## config.mk

```make
export PLATFORM = asap7
export DESIGN_NAME = gpio_irq_arbiter
export DESIGN_NICKNAME = d
export VERILOG_FILES = /design/src/rtl/gpio_irq_arbiter.sv
export SDC_FILE = /design/constraint.sdc
export NUM_CORES = 1
export LEC_CHECK = 0
export BUFFER_PORTS_ARGS = -buffer_cell BUFx2_ASAP7_75t_R
export CORE_MARGIN = 1
export CORE_UTILIZATION = 61
export CORNER = WC
export DETAILED_ROUTE_END_ITERATION = 8
export MAX_ROUTING_LAYER = M5
export PLACE_DENSITY = 0.86
export RECOVER_POWER = 50
export SLEW_MARGIN = 25
export SYNTH_ARGS = -nofsm -noshare
export SYNTH_HDL_FRONTEND = slang
export SYNTH_SLANG_ARGS = --single-unit
```

## constraint.sdc

```tcl
# times in ps, capacitances in fF
create_clock -name clk -period 1010 [get_ports clk]
set_clock_uncertainty 5 [all_clocks]
set_input_delay 0 -clock clk [delete_from_list [all_inputs] [get_ports clk]]
set_output_delay 0 -clock clk [all_outputs]
set_load 5 [all_outputs]
```

## src/rtl/gpio_irq_arbiter.sv

```systemverilog
// Purpose: latch rising edges of GPIO_0/GPIO_1/GPIO_E as pending bits and arbitrate them onto one core irq line (B0 > B1 > BE).
// Latency: pin rise to irq_o is 2 cycles (4 with GPIO_IRQ_SYNC_EN defined, which adds a 2-flop synchronizer per pin); readdata 1 cycle after avs_read.
// Backpressure: none on the Avalon side; new edges are held in pending bits until the core acks and the ISR clears them.
module gpio_irq_arbiter #(
  parameter int         W0    = 32,
  parameter int         W1    = 32,
  parameter int         WE    = 8,
  parameter logic [4:0] ID_B0 = 5'd3,
  parameter logic [4:0] ID_B1 = 5'd4,
  parameter logic [4:0] ID_BE = 5'd5
) (
  input  logic          clk,
  input  logic          rst_n,
  input  logic [W0-1:0] gpio0_i,
  input  logic [W1-1:0] gpio1_i,
  input  logic [WE-1:0] gpioe_i,
  output logic          irq_o,
  output logic [4:0]    irq_id_o,
  input  logic          irq_ack_i,
  input  logic [4:0]    irq_ack_id_i,
  input  logic [1:0]    avs_address,
  input  logic          avs_read,
  input  logic          avs_write,
  input  logic [31:0]   avs_writedata,
  output logic [31:0]   avs_readdata
);

  typedef enum logic [1:0] {IDLE, REQ, SERVICE} state_t;

  state_t          state, state_d;
  logic [1:0]      sel, sel_d;
  logic [4:0]      id_d;
  logic [W0-1:0]   g0_s, g0_q, edge0, pend0, clr0;
  logic [W1-1:0]   g1_s, g1_q, edge1, pend1, clr1;
  logic [WE-1:0]   ge_s, ge_q, edgee, pende, clre;
  logic [2:0]      enable;
  logic [2:0]      req;
  logic            wr_ok;
  logic            sel_pend, sel_en;
  logic [31:0]     rd_mux;

`ifdef GPIO_IRQ_SYNC_EN
  logic [W0-1:0] g0_m;
  logic [W1-1:0] g1_m;
  logic [WE-1:0] ge_m;

  // Two-flop synchronizer on every pin for inputs asynchronous to clk.
  always_ff @(posedge clk or negedge rst_n) begin
    if (!rst_n) begin
      g0_m <= '0; g1_m <= '0; ge_m <= '0;
      g0_s <= '0; g1_s <= '0; ge_s <= '0;
    end else begin
      g0_m <= gpio0_i; g1_m <= gpio1_i; ge_m <= gpioe_i;
      g0_s <= g0_m;    g1_s <= g1_m;    ge_s <= ge_m;
    end
  end
`else
  assign g0_s = gpio0_i;
  assign g1_s = gpio1_i;
  assign ge_s = gpioe_i;
`endif

  // Previous pin level, used to spot 0->1 transitions.
  always_ff @(posedge clk or negedge rst_n) begin
    if (!rst_n) begin
      g0_q <= '0; g1_q <= '0; ge_q <= '0;
    end else begin
      g0_q <= g0_s; g1_q <= g1_s; ge_q <= ge_s;
    end
  end

  assign edge0 = g0_s & ~g0_q;
  assign edge1 = g1_s & ~g1_q;
  assign edgee = ge_s & ~ge_q;

  // A read wins over a simultaneous write, so the write is dropped.
  assign wr_ok = avs_write & ~avs_read;

  // Clear-on-read clears exactly the bits being returned; write-1-to-clear otherwise.
  always_comb begin
    clr0 = '0;
    clr1 = '0;
    clre = '0;
    if (avs_read) begin
      case (avs_address)
        2'd0:    clr0 = pend0;
        2'd1:    clr1 = pend1;
        2'd2:    clre = pende;
        default: ;
      endcase
    end else if (wr_ok) begin
      case (avs_address)
        2'd0:    clr0 = avs_writedata[W0-1:0];
        2'd1:    clr1 = avs_writedata[W1-1:0];
        2'd2:    clre = avs_writedata[WE-1:0];
        default: ;
      endcase
    end
  end

  // Pending bits: a new edge in the same cycle as a clear keeps the bit set.
  always_ff @(posedge clk or negedge rst_n) begin
    if (!rst_n) begin
      pend0 <= '0; pend1 <= '0; pende <= '0;
    end else begin
      pend0 <= (pend0 & ~clr0) | edge0;
      pend1 <= (pend1 & ~clr1) | edge1;
      pende <= (pende & ~clre) | edgee;
    end
  end

  // Bank enable register; disabled banks still latch, they just never win arbitration.
  always_ff @(posedge clk or negedge rst_n) begin
    if (!rst_n)
      enable <= 3'b111;
    else if (wr_ok && avs_address == 2'd3)
      enable <= avs_writedata[2:0];
  end

  // Register map read mux, zero-extended to 32 bits.
  always_comb begin
    rd_mux = '0;
    case (avs_address)
      2'd0:    rd_mux[W0-1:0] = pend0;
      2'd1:    rd_mux[W1-1:0] = pend1;
      2'd2:    rd_mux[WE-1:0] = pende;
      default: rd_mux[2:0]    = enable;
    endcase
  end

  // Read data is returned the cycle after the strobe and held otherwise.
  always_ff @(posedge clk or negedge rst_n) begin
    if (!rst_n)
      avs_readdata <= '0;
    else if (avs_read)
      avs_readdata <= rd_mux;
  end

  assign req = {(|pende) & enable[2], (|pend1) & enable[1], (|pend0) & enable[0]};

  // Pending/enable status of the bank currently owning the irq line.
  always_comb begin
    sel_pend = 1'b0;
    sel_en   = 1'b0;
    case (sel)
      2'd0:    begin sel_pend = |pend0; sel_en = enable[0]; end
      2'd1:    begin sel_pend = |pend1; sel_en = enable[1]; end
      2'd2:    begin sel_pend = |pende; sel_en = enable[2]; end
      default: ;
    endcase
  end

  // FSM state, owning bank and issued id.
  always_ff @(posedge clk or negedge rst_n) begin
    if (!rst_n) begin
      state    <= IDLE;
      sel      <= 2'd0;
      irq_id_o <= 5'd0;
    end else begin
      state    <= state_d;
      sel      <= sel_d;
      irq_id_o <= id_d;
    end
  end

  // Next-state: fixed-priority pick in IDLE, wait for matching ack in REQ, wait for ISR clear in SERVICE.
  always_comb begin
    state_d = state;
    sel_d   = sel;
    id_d    = irq_id_o;
    case (state)
      IDLE: begin
        if (req[0]) begin
          state_d = REQ; sel_d = 2'd0; id_d = ID_B0;
        end else if (req[1]) begin
          state_d = REQ; sel_d = 2'd1; id_d = ID_B1;
        end else if (req[2]) begin
          state_d = REQ; sel_d = 2'd2; id_d = ID_BE;
        end
      end
      REQ: begin
        if (irq_ack_i && irq_ack_id_i == irq_id_o)
          state_d = SERVICE;
        else if (!sel_en)
          state_d = IDLE;
      end
      SERVICE: begin
        if (!sel_pend)
          state_d = IDLE;
      end
      default: state_d = IDLE;
    endcase
  end

  assign irq_o = (state == REQ);

endmodule

```

# After elaboration in Yosys (flattened, before gate mapping)
# Cells that the tools add are included.
[word_totals]
ff_bits = 188
in_bits = 116
output_inout_bits = 38
elab_cells = 83
[op_classes]
eq_ne = 11
n_mux = 30
bitwise_logic = 20
n_reduce_logical = 11
[ops]
columns = ["op", "n"]
rows = [
  ["2-to-1 mux 32 bit", 8],
  ["AND 32 bit", 4],
  ["NOT 32 bit", 4],
  ["OR 32 bit", 2],
  ["OR reduction 32 bit", 2],
  ["case mux 24 bit (2 select lines)", 1],
  ["2-to-1 mux 8 bit", 4],
  ["2-to-1 mux 2 bit", 9],
  ["AND 8 bit", 2],
  ["NOT 8 bit", 2],
  ["2-to-1 mux 5 bit", 3],
  ["case mux 5 bit (3 select lines)", 1],
  ["case mux 3 bit (3 select lines)", 1],
  ["equality test 2 bit (second input constant)", 4],
  ["OR 8 bit", 1],
  ["OR reduction 8 bit", 1],
  ["equality test 2 x 1 -> 1 bit (second input constant)", 3],
  ["logical NOT 2 bit", 3],
  ["case mux 1 bit (3 select lines)", 2],
  ["case mux 2 bit (3 select lines)", 1],
  ["equality test 5 bit", 1],
  ["AND 1 bit", 4],
  ["!= test 4 bit (second input constant)", 1],
  ["!= test 3 x 2 -> 1 bit (second input constant)", 1],
  ["6 further kinds", 7],
]

# Longest topological paths before layout
# Gate-level depths: netlist (run 1).
[depth]
ltp_word = 7
ltp_mapped = 9

# Least setup slack after synthesis (run 1)
# Ideal clock, no wire load.
[synth_timing]
kind = "flip-flop to flip-flop"
from = "reg pend0[9]"
to = "reg state[1]"
arrival_time_ps = 393.8
required_ps = 994.4
path_slack_ps = 600.6
path_stages_with_launch = 8
path_buffers = 1
path_cell_list = "DFFASRHQNx1 -> AND4x1 -> AND5x1 -> AND4x2 -> NAND2x1 -> AO221x1 -> OA211x2 -> BUFx6f"
[synth_via]
elab_chain_len = 4
elab_cells_between_ends = 8
[synth_lines]
columns = ["item", "line", "source"]
rows = [
  ["start: declaration", "33", "logic [W0-1:0] g0_s, g0_q, edge0, pend0, clr0;"],
  ["start signal: assignment", "106", "pend0 <= (pend0 & ~clr0) | edge0;"],
  ["OR reduction 32 bit *", "139, 146", ""],
  ["case mux 1 bit (3 select lines) or AND 1 bit (tied branches)", "145, 139", ""],
  ["!= test 2 bit (no line), or another cell as far along", "n/a", ""],
  ["AND reduction 3 bit (no line) or case mux 2 bit (3 select lines) (tied branches)", "n/a", ""],
  ["end signal: assignment", "160", "state <= state_d;"],
  ["end: declaration", "30", "state_t state, state_d;"],
]
# Mark *: on every way between the ends. The rest lies on a longest branch, timed or not.
# A chain may end at the register's enable or synchronous reset.

# Final worst setup path (run 1)
[layout_timing]
from = "in avs_read"
to = "reg pend1[17]"
[layout_via]
elab_chain_len = 7
[layout_lines]
columns = ["item", "line", "source"]
rows = [
  ["start: declaration", "22", "input logic avs_read,"],
  ["NOT 1 bit", "77", "assign wr_ok = avs_write & ~avs_read;"],
  ["AND 1 bit", "77", ""],
  ["2-to-1 mux 32 bit", "91", "end else if (wr_ok) begin"],
  ["2-to-1 mux 32 bit *", "84", "if (avs_read) begin"],
  ["NOT 32 bit *", "107", "pend1 <= (pend1 & ~clr1) | edge1;"],
  ["AND 32 bit *", "107", ""],
  ["OR 32 bit *", "107", ""],
  ["end signal: assignment", "107", ""],
  ["end: declaration", "34", "logic [W1-1:0] g1_s, g1_q, edge1, pend1, clr1;"],
]
# Marked as above.

==> results_dict.tcl, run 1 <==
set metrics [dict create \
    via_count_of_the_first_global_routing_pass 8605 \
    cts.sink_count 186 \
    worst_pin_slew_ps 562 \
    power.ir.vdd_worst_uv 1660 \
    layout-drive-gt1-share_pct 50.0 \
    report.final.slew_viol_count 79 \
    hold_class "in2reg" \
    m3_wire_length_um 2110 \
    cts_hold_repair.buffers 223 \
    dr_total_vias 11300 \
    tritoncts_clock_tree "done" \
    setup_tns_ps 0 \
    synthesis.instances 735 \
    syn_area_sq_um 117 \
    detail_route.drc_violations 0 \
    area_used_by_multi_input_combinational_logic_sq_um 33.7 \
    power-per-cell-area_nw_per_um2 2550 \
    post-cts-setup-buffer-count 0 \
    cp_num_buf_inv 5 \
    yosys.area_share.adder_pct 0 \
    max-slew-margin-rel_pct -75.7 \
    yosys.area.top_type_share_pct 60.1 \
    failed_checks "hold timing, slew limit" \
    finalCoreUtilization_pct 91.5 \
    floorplan.io_pins 154 \
    register_area_sq_um 70.5 \
    nFillCells 512 \
    synth-seq-area-share_pct 60.1 \
    die_w_um 15.9 \
    synth_top_cell_by_area "DFFASRHQNx1" \
    synth.lib_cells_used.distinct 26 \
    timing.reg2reg.setup_slack_ps 541 \
    cp_slowest_stage_delay_ps 125 \
    design.core.area_sq_um 190 \
    cp_data_required_time_ps 1113 \
    route.top_layer_used "M5" \
    ant_nets 0 \
    path_delay_family "buffers and inverters" \
    cts.htree.levels 4 \
    routed_wl_um 3880 \
    finalWorstPathRequiredPeriod_ps 509 \
    routedLengthm2_um 931 \
    synth_comb_area_leader "compound AO/OA/AOI/OAI gates" \
    cp_slowest_cell "BUFx2" \
    number_of_register_bits_inferred_by_synthesis 186 \
    rsz0062_at_grt "no" \
    final.hold.worst_slack_ps -76.2 \
    yosys_warnings 1 \
    critPathMostFrequentCell "BUFx2" \
    cp-end-kind "flip-flop" \
    worst_setup_hold_path_clk_slew_ps 28 \
    diodes 0 \
    initial_core_util_pct 61.7 \
    route.detailed.vias_per_inst 7.03 \
    synthToLayoutAreaGrowth_pct 48.4 \
    drt_first_pass_iters 4 \
    setup_viol_count_final 0 \
    min_period_over_period_pct 50.4 \
    achievable-frequency_mhz 1970 \
    pin_count_of_the_biggest_net_entering_global_routing 79 \
    finalWeightedCongestion 0.628 \
    dpl.hpwl_um 1800 \
    power.leakage_nw 1630 \
    synthTopCellsByArea "DFFASRHQNx1 (60%), AO32x1 (7.2%), NAND2x1 (6.6%), BUFx2 (6.0%), INVx1 (4.4%)" \
    globalRouteTotalUtil_pct 18.3 \
    path_cells "BUFx2 -> INVx1 -> AND2x2 -> AND2x2 -> BUFx2 -> NAND2x1 -> BUFx2 -> AO32x1 -> BUFx2" \
    synth_flop_cell "DFFASRHQNx1" \
    yosysMostFrequentCell "DFFASRHQNx1" \
    io_buffers 151 \
    dieArea_sq_um 252 \
    insertion_delay_ps 128 \
    critPathKind "in2reg" \
    ys_async_sr_fraction_pct 100 \
    number_of_nets_in_the_layout 1608 \
    die_height_um 15.9 \
    setup.worst_path.start_class "primary input" \
    m4_length_um 615 \
    root_buffer "BUFx4" \
    clockBufferDepth 2 \
    per_cell_routed_wire_length_um 2.42 \
    yosys.area_share.xor_xnor_pct 0.410 \
    cap_violations 0 \
    num_rows 51 \
    gr-total-overflow 0 \
    postSynthAreaPerCell_sq_um 0.160 \
    worst-endpoint-arrival_ps 611 \
    hold_viol 89 \
    post_synth_and_or_nand_nor_area_fraction_pct 12.2 \
    grt_pass1_wl_um 4440 \
    ys_top_cells_by_count "DFFASRHQNx1 (186), INVx1 (117), BUFx2 (96), NAND2x1 (89), AO32x1 (72)" \
    drt_iter0_markers 365 \
    critical_path_peak_fanout 20 \
    cts_made_buffers 17 \
    synth_compound_area_share_pct 16.1 \
    status "complete, but fails checks" \
]
==> per-layer routing <==
layer,GRT usage [%],up-vias
M7,-,-
M6,-,0
M5,3.78,0
M4,3.26,224
M3,30.9,1509
M2,30.8,5823
M1,-,3732
==> sequential cells by signal (all words and copies together), names as in the netlist <==
| register | cells |
|---|---|
| enable | 3 |
| pende | 8 |
| pend1 | 32 |
| pend0 | 32 |
| g1_q | 32 |
| ge_q | 8 |
| sel | 2 |
| g0_q | 32 |
| irq_id_o | 3 |
| avs_readdata | 32 |
| state | 2 |
==> where the power goes <==
group	switching, mW	total [mW]	internal [mW]
sequential	0.0185	0.186	0.167
clock	0.0669	0.138	0.0710
combinational	0.0584	0.119	0.0597
==> final timing paths <==
kind	startpoint	end	cells after the start
max reg2reg	pend0[1]	sel[0]	6
min	gpio0_i[18]	g0_q[18]	3
min in group asynchronous	rst_n	g0_q[19]	5
max	avs_read	pend1[17]	9
min reg2reg	avs_readdata[22]	avs_readdata[22]	1
max in group asynchronous	rst_n	enable[0]	6
==> cell usage in the layout (no fill, tap or decap), types with 4 or more instances in the layout <==
cell	n
AND2x2	34
AND3x1	4
AND4x1	10
AND5x1	9
AO21x1	36
AO32x1	72
BUFx10	19
BUFx2	651
DFFASRHQNx1	186
INVx1	116
INVx6	4
NAND2x1	89
NOR2x1	5
OA211x2	6
OA21x2	14
OAI21x1	5
OAI22x1	24
OR3x1	5
TIEHIx1	186
==> area by class of cell <==
cell class | instances | area share (%)
Clock buffer | 21 | 2.37
Clock inverter | 10 | 0.695
Inverter | 117 | 2.95
Multi-Input combinational cell | 326 | 19.4
Sequential cell | 186 | 40.5
Tap cell | 102 | 1.71
Tie cell | 188 | 4.72
Timing Repair Buffer | 656 | 27.7
==> tightest hold or removal path, delay by kind of cell <==
kind     cells  cell delay [ps]
buf+inv      3               79
==> cell families after synthesis <==
logic type	after synthesis
AND/OR/NAND/NOR	159
flip-flops	186
XOR/XNOR	3
AO/OA/AOI/OAI	164
buffers and inverters	221
other	2
==> metrics by stage <==
stage | setup WS, ps | power, mW | area, sq um | cells
3_3_place_gp | 427 | 0.271 | 132 | 1078
5_1_grt | 501 | 0.451 | 174 | 1606
2_1_floorplan | 601 | 0.257 | 126 | 921
4_1_cts | 534 | 0.417 | 154 | 1334
3_5_place_dp | 467 | 0.273 | 133 | 1080
6_report | 501 | 0.444 | 174 | 1606
(Power assumes the default switching activity.)
==> run 2: changes to the inputs <==
- CORE_UTILIZATION: 61 -> 57
- PLACE_DENSITY: 0.86 -> 0.81
- clock period: 1010 -> 520 ps (I/O delays scaled with it)
==> run 2 against run 1 <==
  * The run still ends with hold timing, slew limit unresolved
  * Non-clock buffer count increased by 6
  * Sequential power increased by 94%
  * Register-to-register slack got worse by 470 ps
  * Clock power increased by 99%
  * Critical path depth decreased by 3
  * Largest cell class unchanged
  * Largest power group unchanged
==> results_dict.tcl, run 2 (synthesis gave the netlist of run 1 again) <==
set metrics [dict create \
    power.leakage_nw 1630 \
    dpl.cell_count 1086 \
    floorplan.io_pins 154 \
    status "complete, but fails checks" \
    cts_made_buffers 17 \
    root_buffer "BUFx4" \
    setup.worst_path.start_class "flip-flop" \
    layout-drive-gt1-share_pct 50.2 \
    critical_path_start "pend0[16]" \
    design.core.area_sq_um 201 \
    finalWeightedCongestion 0.651 \
    finalWorstPathRequiredPeriod_ps 448 \
    pin_count_of_the_biggest_net_entering_global_routing 77 \
    grt_pass1_wl_um 4390 \
    insertion_delay_ps 128 \
    timing.reg2reg.setup_slack_ps 72 \
    via_count_of_the_first_global_routing_pass 8557 \
    cap_violations 0 \
    cp-end-kind "flip-flop" \
    drt_first_pass_iters 6 \
    design_power_total_uw 864 \
    critical_path_peak_fanout 4 \
    critPathKind "reg2reg" \
    worst_pin_slew_ps 530 \
    setup_viol_count_final 0 \
    power.sequential.fraction_pct 41.8 \
    timing.hold.worst_path_depth 3 \
    detail_route.drc_violations 0 \
    register_area_sq_um 70.5 \
    path_cells "AND4x1 -> AND5x1 -> AND4x2 -> NOR2x1 -> OR4x1 -> OAI21x1" \
    diodes 0 \
    route.detailed.vias_per_inst 6.85 \
    worst-endpoint-arrival_ps 532 \
    globalRouteTotalUtil_pct 16.9 \
    power.ir.vdd_worst_uv 2230 \
    tritoncts_clock_tree "done" \
    cts.htree.levels 4 \
    setup_tns_ps 0 \
    hold_viol 101 \
    rsz0062_at_grt "no" \
    drt_iter0_markers 301 \
    ant_nets 0 \
    final_cells 1615 \
    finalCoreUtilization_pct 87.0 \
    gr-total-overflow 0 \
    cts.sink_count 186 \
    nFillCells 636 \
    p_clk_share_pct 31.7 \
    cp_slowest_stage_delay_ps 103 \
    final_common_cell "BUFx2" \
    die_w_um 16.3 \
    clockBufferDepth 2 \
    rr_startpoint "pend0[16]" \
    post-cts-setup-buffer-count 0 \
    num_rows 52 \
    cellInternalPower_uw 587 \
    area_used_by_multi_input_combinational_logic_sq_um 33.7 \
    worst_setup_hold_path_clk_slew_ps 26 \
    layout_common_cells "BUFx2 (656), DFFASRHQNx1 (186), TIEHIx1 (186), INVx1 (116), NAND2x1 (89)" \
    power_switching_share_pct 31.9 \
    initial_core_util_pct 58.4 \
    cp_data_required_time_ps 604 \
    synthToLayoutAreaGrowth_pct 49.0 \
    power-per-cell-area_nw_per_um2 4940 \
    io_buffers 151 \
    cp_slowest_cell "DFFASRHQNx1" \
    power.combinational.fraction_pct 26.6 \
    dr_total_vias 11100 \
    dpl.hpwl_um 1830 \
    achievable-frequency_mhz 2230 \
    hold_class "in2reg" \
    switchingPower_uw 276 \
    final.hold.worst_slack_ps -75.7 \
    worst_hold_startpoint "avs_writedata[16]" \
    reg2regPathDepth 6 \
    max-slew-margin-rel_pct -65.7 \
    dieArea_sq_um 267 \
    report.final.slew_viol_count 147 \
    min_period_over_period_pct 86.2 \
    number_of_nets_in_the_layout 1614 \
    routed_wl_um 3690 \
    die_height_um 16.3 \
    failed_checks "hold timing, slew limit" \
    per_cell_routed_wire_length_um 2.28 \
]
run 2: cell types whose count changed in the layout (fill, tap and decap cells not counted), moves of 2 or more:
cell / delta
BUFx3: +2
BUFx4f: -2
BUFx2: +5
INVx4: -2
BUFx6f: +2
run 2: through the flow:
| stage | setup WS (ps) | area [sq um] |
|---|---|---|
| floorplan | 111 | 126 |
| global placement | 93.9 | 133 |
| detailed placement | 87.2 | 133 |
| CTS | 84.3 | 155 |
| global route | 65.0 | 175 |
| finish | 71.7 | 175 |
run 2: power by group through the flow:
stage / registers [mW] / clock network, mW / logic (mW)
2_1_floorplan: 0.355 / 0 / 0.143
3_3_place_gp: 0.363 / 0 / 0.165
3_5_place_dp: 0.364 / 0 / 0.166
4_1_cts: 0.358 / 0.270 / 0.191
5_1_grt: 0.363 / 0.281 / 0.238
6_report: 0.361 / 0.274 / 0.229
run 2: layout make-up:
cell class	instances	share of cell area [%]
Clock inverter	9	0.767
Tie cell	188	4.70
Clock buffer	23	2.52
Inverter	117	2.93
Sequential cell	186	40.3
Multi-Input combinational cell	326	19.3
Tap cell	104	1.73
Timing Repair Buffer	662	27.7
run 2: worst paths after layout:
path | to
max reg2reg | sel[0]
min in group asynchronous | pend0[30]
max | sel[0]
min reg2reg | avs_readdata[29]
max in group asynchronous | enable[0]
min | pend1[16]
run 2: layer usage:
| layer | wire length, um | up-vias | global-route usage (%) |
|---|---|---|---|
| M7 | 0 | - | - |
| M6 | 0 | 0 | - |
| M5 | 167 | 0 | 3.32 |
| M4 | 574 | 175 | 3.44 |
| M3 | 2010 | 1425 | 28.2 |
| M2 | 936 | 5715 | 28.5 |
| M1 | - | 3745 | - |
run 2: timing repair:
item	CTS	global route
hold buffers	227	270
endpoints found under the setup margin	0	0
endpoints found under the hold margin	318	173
run 2: critical path, delay by kind of cell, from the launching register on:
family             cells  cell delay, ps
AOI/OAI and AO/OA      1              16
DFF                    1             103
and+or+nand+nor        5             287
==> run 3: changes to the inputs <==
- CORE_UTILIZATION: 57 -> 61
- PLACE_DENSITY: 0.81 -> 0.86
- clock period: 520 -> 560 ps (I/O delays scaled with it)
==> run 3 against run 2 <==
  * The run still ends with hold timing, slew limit unresolved
  * Fmax is 4.8% lower
  * Sequential cell count stayed put
  * Via count is 2.7% higher
  * Cell area is 0.68% lower
  * Sequential power is 6.9% lower
  * Register-to-register slack better by 18 ps
  * Largest power group unchanged
  * Clock power is 11% lower
  * Combinational power is 6% lower
  * Worst setup slack better by 18 ps
  * Core utilization is 4.2 points higher
  * Sequential share of layout area is 0.27 points higher
  * Total power is 8.0% lower
==> results_dict.tcl, run 3 (synthesis gave the netlist of run 1 again) <==
set metrics [dict create \
    status "complete, but fails checks" \
    failed_checks "hold timing, slew limit" \
    worst_pin_slew_ps 480 \
    per_cell_routed_wire_length_um 2.43 \
    finalCoreUtilization_pct 91.3 \
    routed_wl_um 3910 \
    m4_length_um 606 \
    place_ws_ps 122 \
    cap_violations 0 \
    cts.sink_count 186 \
    gr-total-overflow 0 \
    critPathKind "reg2reg" \
    m3_wire_length_um 2140 \
    setup_viol_count_final 0 \
    path_cells "AND4x1 -> AND5x1 -> AND4x2 -> NOR2x1 -> OR4x1 -> OAI21x1" \
    achievable-frequency_mhz 2120 \
    diodes 0 \
    worst-endpoint-arrival_ps 556 \
    insertion_delay_ps 129 \
    critical_path_peak_fanout 4 \
    io_buffers 151 \
    finalWorstPathRequiredPeriod_ps 471 \
    die_w_um 15.9 \
    cp_num_buf_inv 0 \
    final.hold.worst_slack_ps -74.7 \
    dpl.hpwl_um 1820 \
    dieArea_sq_um 252 \
    setup.worst_path.start_class "flip-flop" \
    design.core.area_sq_um 190 \
    drt_first_pass_iters 4 \
    route.detailed.vias_per_inst 7.06 \
    cp_slowest_stage_delay_ps 104 \
    dr_total_vias 11400 \
    num_rows 51 \
    detail_route.drc_violations 0 \
    nFillCells 506 \
    cp_slowest_cell "DFFASRHQNx1" \
    final_common_cell "BUFx2" \
    cts_made_buffers 17 \
    pin_count_of_the_biggest_net_entering_global_routing 66 \
    dpl.cell_count 1084 \
    path_delay_family "simple AND/OR/NAND/NOR gates" \
    post-cts-setup-buffer-count 0 \
    worst_setup_hold_path_clk_slew_ps 27 \
    finalWorstSetupSlack_ps 89.3 \
    report.final.slew_viol_count 189 \
    grt_pass1_wl_um 4440 \
    number_of_nets_in_the_layout 1611 \
    final_cells 1609 \
    hold_viol 97 \
    setup_tns_ps 0 \
    ant_nets 0 \
    timing.reg2reg.setup_slack_ps 89 \
    clockBufferDepth 2 \
    cts_hold_repair.buffers 225 \
    rsz0062_at_grt "no" \
    synthToLayoutAreaGrowth_pct 48.0 \
    routedLengthm2_um 925 \
    die_height_um 15.9 \
    power-per-cell-area_nw_per_um2 4580 \
    floorplan.io_pins 154 \
    min_period_over_period_pct 84.1 \
    drt_iter0_markers 441 \
    root_buffer "BUFx4" \
    design_power_total_uw 795 \
    post_dp_cell_area_sq_um 133 \
    layout_common_cells "BUFx2 (656), DFFASRHQNx1 (186), TIEHIx1 (186), INVx1 (116), NAND2x1 (89)" \
    cts.htree.levels 4 \
    max-slew-margin-rel_pct -49.9 \
    hold_class "in2reg" \
    cp-end-kind "flip-flop" \
    power.ir.vdd_worst_uv 2400 \
    cp_data_required_time_ps 646 \
    globalRouteTotalUtil_pct 18.4 \
    tritoncts_clock_tree "done" \
    via_count_of_the_first_global_routing_pass 8564 \
    initial_core_util_pct 61.7 \
    layout-drive-gt1-share_pct 50.1 \
    post-route-cell-area_sq_um 174 \
    finalWeightedCongestion 0.653 \
    power.leakage_nw 1620 \
]
-- run 3: cell types whose count changed in the layout (fill, tap and decap cells not counted), sizes merged --
| cell | before | now |
|---|---|---|
| BUF | 685 | 681 |
| INV | 124 | 126 |
| CKINVDC | 2 | 0 |
-- run 3: worst paths after layout --
check,start,end,cells after the start
worst max-delay path,pend0[8],sel[0],6
worst min-delay path,gpio0_i[21],g0_q[21],3
worst max register to register,pend0[8],sel[0],6
worst min register to register,avs_readdata[29],avs_readdata[29],1
max in group asynchronous,rst_n,enable[1],6
min in group asynchronous,rst_n,pend0[20],5
-- run 3: cell type report --
class,count,area [sq um],share of cell area [%]
inverters,117,5.13,2.95
clock inverters,9,0.744,0.428
flip-flops and latches,186,70.5,40.6
multi-input cells,326,33.7,19.4
well taps,102,2.97,1.71
clock buffers,22,4.23,2.43
repair buffers,659,48.2,27.7
tie cells,188,8.22,4.73
-- run 3: worst register-to-register path: cells and delay by family, from the launching register on --
kind / cells / stage delay (ps)
AND/OR/NAND/NOR: 5 / 308
flip-flops: 1 / 104
AO/OA/AOI/OAI: 1 / 19
-- run 3: layer usage --
layer  global-route usage, %  part of all wire [%]
M2                      30.3                    24
M3                      31.3                    55
M4                      3.47                    16
M5                      3.97                   6.1
M6                         -                     0
M7                         -                     0
-- run 3: power breakdown --
group | switching (mW) | internal (mW)
Sequential | 0.0332 | 0.302
Clock | 0.116 | 0.128
Combinational | 0.106 | 0.108
